==> config.mk <==
export PLATFORM = asap7
export DESIGN_NAME = imem_loader
export DESIGN_NICKNAME = d
export VERILOG_FILES = /design/src/rtl/imem_loader_pkg.sv /design/src/rtl/imem_loader.sv
export SDC_FILE = /design/constraint.sdc
export NUM_CORES = 1
export LEC_CHECK = 0
export ABC_AREA = 1
export BUFFER_PORTS_ARGS = -buffer_cell BUFx3_ASAP7_75t_R
export CAP_MARGIN = 20
export CORE_ASPECT_RATIO = 0.9
export CORE_MARGIN = 0.5
export CORE_UTILIZATION = 35
export CORNER = BC
export CTS_CLUSTER_DIAMETER = 10
export DETAILED_ROUTE_END_ITERATION = 6
export GPL_TIMING_DRIVEN = 0
export PLACE_DENSITY_LB_ADDON = 0.2
export SYNTH_ARGS = -nofsm -noshare
export SYNTH_HDL_FRONTEND = slang
export SYNTH_SLANG_ARGS = --single-unit
export TNS_END_PERCENT = 10
==> constraint.sdc <==
# times in ps, capacitances in fF
create_clock -name clk -period 245 [get_ports clk]
set_clock_uncertainty 20 [all_clocks]
set_input_delay 24.5 -clock clk [delete_from_list [all_inputs] [get_ports clk]]
set_output_delay 24.5 -clock clk [all_outputs]
set_load 2 [all_outputs]
==> src/rtl/imem_loader_pkg.sv <==
// Shared types and constants for the instruction-memory loader.
// The checksum state is only reachable with IMEM_LOADER_CHECKSUM_EN.
package imem_loader_pkg;

  typedef enum logic [2:0] {
    IDLE,
    LEN_HI,
    LEN_LO,
    DATA,
    CHK,
    DONE,
    ERR
  } loader_state_t;

  localparam int LEN_BYTES = 2;
  localparam int CHK_W = 8;

endpackage

==> src/rtl/imem_loader.sv <==
// Streams a length-prefixed program into instruction memory and holds the core meanwhile.
// Define IMEM_LOADER_CHECKSUM_EN to require a trailing 8-bit sum byte.
module imem_loader
  import imem_loader_pkg::*;
#(
  parameter int MEM_BYTES = 128,
  parameter int LEN_W = 16
) (
  input  logic        clk,
  input  logic        rst,
  input  logic        start,
  input  logic        rx_valid,
  input  logic [7:0]  rx_data,
  output logic        rx_ready,
  output logic        wr_en,
  output logic [31:0] wr_addr,
  output logic [7:0]  wr_data,
  output logic        core_hold,
  output logic        busy,
  output logic        done,
  output logic        error
);

  localparam int AW = (MEM_BYTES > 1) ? $clog2(MEM_BYTES) : 1;

  loader_state_t state, state_n;

  logic [AW-1:0]    cnt;
  logic [LEN_W-1:0] len;
  logic [LEN_W-1:0] len_n;
  logic             acc;
  logic             last;
  logic             len_bad;
`ifdef IMEM_LOADER_CHECKSUM_EN
  logic [CHK_W-1:0] sum;
`endif

  assign acc     = rx_valid && rx_ready;
  assign len_n   = {len[LEN_W-1:8], rx_data};
  assign len_bad = (len_n == '0) ||
                   (len_n > LEN_W'(MEM_BYTES));
  assign last    = (LEN_W'(cnt) == len - LEN_W'(1));

  always_ff @(posedge clk or posedge rst) begin
    if (rst) state <= IDLE;
    else     state <= state_n;
  end

  // Status outputs decode straight from state, so they
  // move on the same edge that launches the last write.
  always_comb begin
    state_n   = state;
    rx_ready  = 1'b0;
    busy      = 1'b0;
    done      = 1'b0;
    error     = 1'b0;
    core_hold = 1'b1;
    unique case (state)
      IDLE: begin
        if (start) state_n = LEN_HI;
      end
      LEN_HI: begin
        rx_ready = 1'b1;
        busy     = 1'b1;
        if (acc) state_n = LEN_LO;
      end
      LEN_LO: begin
        rx_ready = 1'b1;
        busy     = 1'b1;
        if (acc) state_n = len_bad ? ERR : DATA;
      end
      DATA: begin
        rx_ready = 1'b1;
        busy     = 1'b1;
        if (acc && last) begin
`ifdef IMEM_LOADER_CHECKSUM_EN
          state_n = CHK;
`else
          state_n = DONE;
`endif
        end
      end
      CHK: begin
        rx_ready = 1'b1;
        busy     = 1'b1;
`ifdef IMEM_LOADER_CHECKSUM_EN
        if (acc) state_n = (rx_data == sum) ? DONE : ERR;
`else
        state_n = ERR;
`endif
      end
      DONE: begin
        done      = 1'b1;
        core_hold = 1'b0;
        if (start) state_n = LEN_HI;
      end
      ERR: begin
        error = 1'b1;
        if (start) state_n = LEN_HI;
      end
      default: state_n = IDLE;
    endcase
  end

  always_ff @(posedge clk or posedge rst) begin
    if (rst) begin
      cnt     <= '0;
      len     <= '0;
      wr_en   <= 1'b0;
      wr_addr <= '0;
      wr_data <= '0;
`ifdef IMEM_LOADER_CHECKSUM_EN
      sum     <= '0;
`endif
    end else begin
      wr_en <= 1'b0;
      if (acc) begin
        unique case (state)
          LEN_HI: len <= LEN_W'({rx_data, 8'h00});
          LEN_LO: begin
            len <= len_n;
            cnt <= '0;
`ifdef IMEM_LOADER_CHECKSUM_EN
            sum <= '0;
`endif
          end
          DATA: begin
            wr_en   <= 1'b1;
            wr_addr <= 32'(cnt);
            wr_data <= rx_data;
            cnt     <= cnt + AW'(1);
`ifdef IMEM_LOADER_CHECKSUM_EN
            sum     <= sum + rx_data;
`endif
          end
          default: ;
        endcase
      end
    end
  end

endmodule

==> impl_metrics.tcl, run 1 <==
set metrics [dict create \
    ys_types 32 \
    pre_cts_slack_ps -22.3 \
    cts_tree "done" \
    wl_um 835 \
    cp-start-kind "flop" \
    vdd_drop_max_v 0.00640 \
    layout_setup_ws_ps -1.54 \
    r2r_slack_ps -2 \
    worst_path_max_delay_cell "DFFASRHQNx1" \
    cp-startpoint "len[1]" \
    holdPathEnd "len[4]" \
    cts-htree-levels 2 \
    maxCapViolCount 0 \
    rows 39 \
    cp_data_arrival_time_ps 256 \
    dpl.cell_count 532 \
    r2r_cells 11 \
    min_from "rx_data[4]" \
    grt_pass1_vias 2895 \
    critPathKind "flop to flop" \
    via_count 3185 \
    leakagePower_nw 31.3 \
    ys_ff_latch 42 \
    avgSynthCellArea_um2 0.126 \
    syn_area_um2 44.6 \
    synth_most_common_cell "INVx1" \
    fin_area_um2 58.2 \
    synth_top_area_cell "DFFASRHQNx1" \
    dp_hpwl_um 644 \
    powerDensity_nw_per_um2 37700 \
    clk_pin_slew_worst_paths_ps 20 \
    r2r-start "len[1]" \
    synth.area.top_cells "DFFASRHQNx1 36%, NOR2x1 9.4%, NAND2x1 8.4%" \
    drcViolationCount 0 \
    port_buffers 32 \
    rsz0062_at_grt "true" \
    cts-root-buf "BUFx4" \
    cp-end-kind "flop" \
    report.final.slew_viol_count 0 \
    fin_setup_tns_ps -3.68 \
    drt-pass1-iter-count 2 \
    cts_buffers 5 \
    hold_class "input pin to flop" \
    syn_inst 355 \
    final_nets 521 \
    hold_viol_final 0 \
    die_y_um 11.7 \
    failed_checks "negative setup slack" \
    viasPerCell 5.42 \
    grt_first_pass_wirelength_um 1320 \
    wl_m4_um 74 \
    tightest_slew_ps 62.8 \
    grt_overflow 0 \
    area_growth_pct 30.4 \
    final_layout_size_suffix_gt1_share_pct 33.5 \
    core_um2 125 \
    ios 58 \
    ant_nets 0 \
    die_area_um2 151 \
    synth_top_area_share_pct 35.7 \
    antennaDiodeCount 0 \
    fmax_mhz 4060 \
    synthFlopType "DFFASRHQNx1" \
    max_stage_delay_ps 52 \
    clk_path_buf_depth 2 \
    synth-seq-area-share_pct 35.7 \
    finalCritPeriodShare_pct 101 \
    p_total_mw 2.19 \
    setup_viol 3 \
    insertion_delay_ps 43 \
    dpl_cell_area_um2 53.0 \
    grt_start_max_net_pins 19 \
    finalNonFillerCells 588 \
    grt.total_usage_pct 6.93 \
    m2Wirelength_um 346 \
    wl_m3_um 397 \
    globalplace.congestion 0.537 \
    highest_layer "M5" \
    crit_required_ps 255 \
    slew_headroom_pct 80.4 \
    ys_async_sr_fraction_pct 100 \
    synth_warnings 1 \
    chipWidth_um 12.9 \
    start_util_pct 35.8 \
    crit_path_max_fanout 4 \
    drtIter0Drc 30 \
    fill_cells 670 \
    reg2reg_to "state[0]" \
    final.min_clock_period_ps 247 \
    status "finished, violations left" \
    ys_top_cells_by_count "58 x INVx1, 48 x NOR2x1, 43 x NAND2x1" \
    clock-sinks 42 \
    avgRoutedWirePerCell_um 1.42 \
    min_path_cells 4 \
    path_cells "NAND2x2, NOR2x2, NAND2x2, NOR2x1, XOR2x2, INVx1, NAND2x1, NOR3x1, AOI21x1, NOR2x1, AOI21x1" \
]
[stage by stage]
step	util (%)	hold WS [ps]
global placement	42.2	21.8
floorplan	-	7.42
CTS	45.9	0.0418
global route	46.7	0.164
detailed placement	42.6	21.0
finish	46.7	0.662
[area by class of cell]
type	instances	area [um2]	area share (%)
Tie cell	67	2.93	5.04
Clock inverter	1	0.102	0.175
Tap cell	78	2.27	3.91
Sequential cell	42	15.9	27.4
Multi-Input combinational cell	215	23.6	40.6
Buffer	32	2.52	4.34
Inverter	64	3.02	5.19
Clock buffer	7	0.758	1.30
Timing Repair Buffer	82	7.04	12.1
[critical path: cells and delay by family (launching register included)]
family	cells	cell delay [ps]
compound gates	2	27
xor+xnor	1	26
buf+inv	1	7
flops	1	52
simple gates	7	98
[layout by cell type (no fill, tap or decap), types with 8 or more instances in the layout]
cell	n
BUFx3	53
NAND3x1	10
NOR2x1	47
AO21x1	24
DFFASRHQNx1	42
TIELOx1	25
NAND2x1	40
XOR2x2	15
INVx1	55
TIEHIx1	42
AND3x1	14
BUFx2	57
OAI21x1	12
AO22x1	8
NAND2x2	9
[kinds of logic after synthesis]
kind of cell,after synthesis,share of synthesized area [%]
xor gates and xnor gates,20,7.29
DFF,42,35.7
and+or+nand+nor,141,31.5
AOI/OAI and AO/OA,54,13.0
other,2,0.196
buffers and inverters,96,12.3
[where the power goes]
part           total (mW)  switching [mW]  leakage [nW]  internal, mW
Combinational        1.52           0.804          26.0         0.712
Clock               0.167          0.0914         0.658        0.0760
Sequential          0.508           0.112          4.65         0.396
Total                2.19            1.01          31.3          1.18
[state kept, by name (all words and copies together), names as in the netlist]
name and cells:
wr_addr 7, wr_data 8, wr_en 1, state 3
len 16, cnt 7
[what timing repair did]
item                                    4_1_cts  5_1_grt
hold buffers                                 24        3
hold endpoints to repair                     35        3
endpoints found under the setup margin        4        5
gates resized for setup                       3        6
setup buffers                                15        6
pin swaps                                    14       16
[layer usage]
layer / GRT usage [%] / up-vias
M1: - / 1304
M2: 17.3 / 1692
M3: 13.6 / 158
M4: 1.71 / 31
M5: 1.45 / 0
M6: 0 / 0
M7: 0 / -
[worst max path at each step]
stage / end / cells after the start / slack [ps]
6_report: state[0] / 11 / -2
2_1_floorplan: state[1] / 11 / -6
4_1_cts: state[0] / 11 / -3
3_5_place_dp: state[1] / 11 / -22
3_3_place_gp: state[2] / 11 / -19
5_1_grt: state[0] / 11 / -10
Power figures use the tool's default switching activity.
==> run 2: changes to the inputs <==
- CTS_CLUSTER_SIZE: not set -> 25
- SKIP_CTS_REPAIR_TIMING: not set -> 1
==> impl_metrics.tcl, run 2 (synthesized netlist as in run 1, its figures left out) <==
set metrics [dict create \
    cts_tree "done" \
    fin_area_um2 57.5 \
    final.min_clock_period_ps 256 \
    port_buffers 32 \
    crit_path_max_fanout 4 \
    top_regs "len: 16 flops, wr_data: 8 flops" \
    wl_m3_um 396 \
    p_sw_mw 0.991 \
    viasPerCell 5.46 \
    tightest_slew_ps 64.7 \
    ant_nets 0 \
    cp-start-kind "flop" \
    critical_path.top_delay_family "simple AND/OR/NAND/NOR gates" \
    layout_common_cells "59 x BUFx2, 58 x INVx1, 47 x NOR2x1" \
    highest_layer "M5" \
    reg2reg_to "state[1]" \
    start_util_pct 35.8 \
    r2r_cells 12 \
    finalNonFillerCells 582 \
    via_count 3179 \
    largest_reg_flops 16 \
    rsz0062_at_grt "true" \
    r2r_slack_ps -11 \
    worst_path_max_delay_cell "DFFASRHQNx1" \
    die_area_um2 151 \
    max_stage_delay_ps 55 \
    critPathKind "flop to flop" \
    drcViolationCount 0 \
    path_cells "BUFx3, BUFx3, XOR2x2, NAND2x1, OAI21x1, NAND2x1, NOR2x1, NAND2x1, NOR3x1, AOI21x1, OAI21x1, NAND2x2" \
    area_growth_pct 28.8 \
    wl_um 830 \
    top_register "len" \
    final_common_cell "BUFx2" \
    p_total_mw 2.16 \
    final_nets 515 \
    fin_setup_tns_ps -31.5 \
    maxCapViolCount 0 \
    globalplace.congestion 0.537 \
    dpl_cell_area_um2 53.0 \
    min_from "rx_data[4]" \
    cp-end-kind "flop" \
    cts-htree-levels 2 \
    crit_required_ps 255 \
    setup_viol 4 \
    hold_slack_ps 1.45 \
    swShare_pct 46.0 \
    rows 39 \
    failed_checks "negative setup slack" \
    drtIter0Drc 34 \
    clock-sinks 42 \
    grt_pass1_vias 2720 \
    avgRoutedWirePerCell_um 1.43 \
    grt.total_usage_pct 6.56 \
    grt_first_pass_wirelength_um 1250 \
    power_frac_clock_pct 7.7 \
    critPathBufInv 2 \
    chipWidth_um 12.9 \
    pre_cts_slack_ps -22.3 \
    min_path_cells 4 \
    cts-root-buf "BUFx4" \
    core_um2 125 \
    hold_viol_final 0 \
    die_y_um 11.7 \
    drt-pass1-iter-count 4 \
    wl_m4_um 57 \
    ios 58 \
    m2Wirelength_um 358 \
    clk_path_buf_depth 2 \
    internal_power_mw 1.16 \
    grt_start_max_net_pins 19 \
    crit_path_frequent_cell "NAND2x1" \
    leakagePower_nw 30.5 \
    grt_overflow 0 \
    utilization_pct 46.1 \
    p_seq_share_pct 23.7 \
    status "finished, violations left" \
    layout_setup_ws_ps -10.5 \
    dp_hpwl_um 644 \
    holdPathEnd "len[4]" \
    clk_pin_slew_worst_paths_ps 19 \
    r2r-start "len[1]" \
    comb_power_share_pct 68.6 \
    cp_data_arrival_time_ps 265 \
    final_layout_size_suffix_gt1_share_pct 31.7 \
    vdd_drop_max_v 0.00594 \
    report.final.slew_viol_count 0 \
    slew_headroom_pct 79.8 \
    antennaDiodeCount 0 \
    hold_class "input pin to flop" \
    finalCritPeriodShare_pct 104 \
    insertion_delay_ps 43 \
    powerDensity_nw_per_um2 37500 \
    dpl.cell_count 532 \
    fmax_mhz 3910 \
    cts_buffers 5 \
]
[run 2: cell types whose count changed in the layout (fill, tap and decap cells not counted)]
cell     change
NAND2x1      +2
BUFx2        +2
INVx2        -3
BUFx3        -8
NAND2x2      -2
INVx1        +3
[run 2: cell type report]
cell class / instances / area, um2
clock buffer: 7 / 0.758
timing repair buffer: 76 / 6.49
clock inverter: 1 / 0.102
sequential: 42 / 15.9
fill: 679 / 67.1
inverter: 64 / 2.97
tie: 67 / 2.93
buffer: 32 / 2.52
tap: 78 / 2.27
multi-input combinational: 215 / 23.5
[run 2: worst max-delay path by stage]
stage / from / end / slack, ps / cells after the start
after floorplan: len[1] / state[1] / -6 / 11
after global placement: len[1] / state[2] / -19 / 11
after detailed placement: len[1] / state[1] / -22 / 11
after CTS: len[1] / state[1] / -26 / 11
after global routing: len[1] / state[0] / -17 / 12
final: len[1] / state[1] / -11 / 12
[run 2: per-layer routing]
layer / track usage [%] / vias up
M6: 0 / 0
M5: 1.45 / 0
M2: 16.9 / 1710
M3: 12.3 / 146
M1: - / 1292
M4: 1.66 / 31
M7: 0 / -
[run 2: tightest hold or removal path, stage by stage]
cell,delay [ps]
BUFx2,10
BUFx3,12
BUFx2,15
AO22x1,16
[run 2: power groups by stage]
stage | logic (mW) | registers (mW) | clock network [mW]
floorplan | 1.17 | 0.512 | 0
global placement | 1.35 | 0.525 | 0
detailed placement | 1.36 | 0.526 | 0
CTS | 1.36 | 0.519 | 0.170
global route | 1.54 | 0.520 | 0.178
finish | 1.48 | 0.512 | 0.166
==> run 3: changes to the inputs <==
- BUFFER_PORTS_ARGS: -buffer_cell BUFx3_ASAP7_75t_R -> -buffer_cell BUFx4_ASAP7_75t_R
- CORE_ASPECT_RATIO: 0.9 -> not set
- SLEW_MARGIN: not set -> 30
==> impl_metrics.tcl, run 3 (synthesized netlist as in run 1, its figures left out) <==
set metrics [dict create \
    seqCellArea_um2 15.9 \
    final_nets 508 \
    slew_headroom_pct 57.4 \
    avgRoutedWirePerCell_um 1.43 \
    report.final.slew_viol_count 0 \
    top_register "len" \
    path_cells "NAND2x2, NOR2x2, NAND2x2, NOR2x1, XOR2x2, NOR2x2, INVx2, NOR3x1, AOI21x1, OAI21x1, NAND2x2" \
    finalNonFillerCells 579 \
    worst_path_max_delay_cell "DFFASRHQNx1" \
    ios 58 \
    drtIter0Drc 34 \
    critPathBufInv 1 \
    wl_um 826 \
    area_growth_pct 28.8 \
    grt_first_pass_wirelength_um 1270 \
    cp_data_arrival_time_ps 267 \
    viasPerCell 5.28 \
    chipWidth_um 12.3 \
    cp-start-kind "flop" \
    cts_buffers 5 \
    vdd_drop_max_v 0.0131 \
    insertion_delay_ps 44 \
    final_layout_size_suffix_gt1_share_pct 30.4 \
    finalCritPeriodShare_pct 105 \
    crit_required_ps 255 \
    dp_hpwl_um 631 \
    die_area_um2 151 \
    final.min_clock_period_ps 256 \
    max_stage_delay_ps 58 \
    grt_start_max_net_pins 43 \
    clk_path_buf_depth 2 \
    rows 41 \
    crit_path_max_fanout 4 \
    cts_tree "done" \
    largest_reg_flops 16 \
    ant_nets 0 \
    top_regs "len: 16 flops, wr_data: 8 flops" \
    drt-pass1-iter-count 3 \
    globalplace.congestion 0.514 \
    core_um2 124 \
    multi_input_area_um2 23.3 \
    fmax_mhz 3900 \
    leakagePower_nw 30.3 \
    clk_pin_slew_worst_paths_ps 22 \
    die_y_um 12.3 \
    layout_common_cells "57 x INVx1, 55 x BUFx2, 48 x NOR2x1" \
    hold_viol_final 0 \
    rsz0062_at_grt "true" \
    cp-end-kind "flop" \
    start_util_pct 35.9 \
    grt_pass1_vias 2787 \
    clock-sinks 42 \
    setup_viol 4 \
    tightest_slew_ps 136 \
    port_buffers 32 \
    cts-root-buf "BUFx4" \
    utilization_pct 46.2 \
    dpl_cell_area_um2 53.2 \
    layout_setup_ws_ps -11.2 \
    antennaDiodeCount 0 \
    fin_area_um2 57.5 \
    fill_cells 670 \
    critPathKind "flop to flop" \
    grt_overflow 0 \
    powerDensity_nw_per_um2 37400 \
    drcViolationCount 0 \
    dpl.cell_count 534 \
    status "finished, violations left" \
    critical_path.top_delay_family "simple AND/OR/NAND/NOR gates" \
    failed_checks "negative setup slack" \
    via_count 3060 \
    crit_path_frequent_cell "NAND2x2" \
    maxCapViolCount 0 \
    grt.total_usage_pct 6.66 \
    hold_class "input pin to flop" \
    final_common_cell "INVx1" \
    cts-htree-levels 2 \
]
run 3: path summary, 6_finish.rpt:
check                        from        to  slack [ps]  cells past startpoint
max in group asynchronous     rst  state[1]         172                      3
setup / recovery           len[1]  state[1]         -11                     11
hold reg to reg            cnt[4]    cnt[4]          28                      2
setup reg to reg           len[1]  state[1]         -11                     11
hold / removal              start  state[0]        0.06                      4
min in group asynchronous     rst     wr_en           5                      3
run 3: report_power, final:
part / internal (mW) / leakage [nW] / switching [mW]
Combinational: 0.667 / 24.7 / 0.765
Sequential: 0.397 / 4.65 / 0.116
Clock: 0.108 / 0.931 / 0.0949
Total: 1.17 / 30.3 / 0.976
run 3: metal layers:
metal  GRT usage [%]  vias up  routed length [um]
M1                 -     1282                   -
M2              16.4     1629                 358
M3              12.7      124                 395
M4              1.78       25                  50
M5              1.80        0                  22
M6                 0        0                   0
M7                 0        -                   0
run 3: through the flow:
stage	power (mW)	worst slack, ps	hold WS (ps)	TNS, ps
floorplan	1.69	-6.28	7.42	-17.0
global placement	1.89	-18.3	27.1	-53.4
detailed placement	1.90	-20.1	27.2	-57.5
CTS	2.10	-24.3	-21.4	-77.0
global route	2.23	-18.0	0.600	-67.9
finish	2.15	-11.2	0.0579	-37.7
run 3: area by class of cell:
| cell class | count | area share [%] |
|---|---|---|
| Buffer | 32 | 4.39 |
| Inverter | 64 | 5.20 |
| Timing Repair Buffer | 69 | 10.7 |
| Clock buffer | 7 | 1.70 |
| Sequential cell | 42 | 27.7 |
| Tie cell | 67 | 5.10 |
| Tap cell | 82 | 4.16 |
| Clock inverter | 1 | 0.558 |
| Multi-Input combinational cell | 215 | 40.5 |
run 3: tightest hold or removal path, delay by kind of cell:
family	cells	cell delay (ps)
AOI/OAI and AO/OA	2	28
buffers and inverters	1	16
and+or+nand+nor	1	9
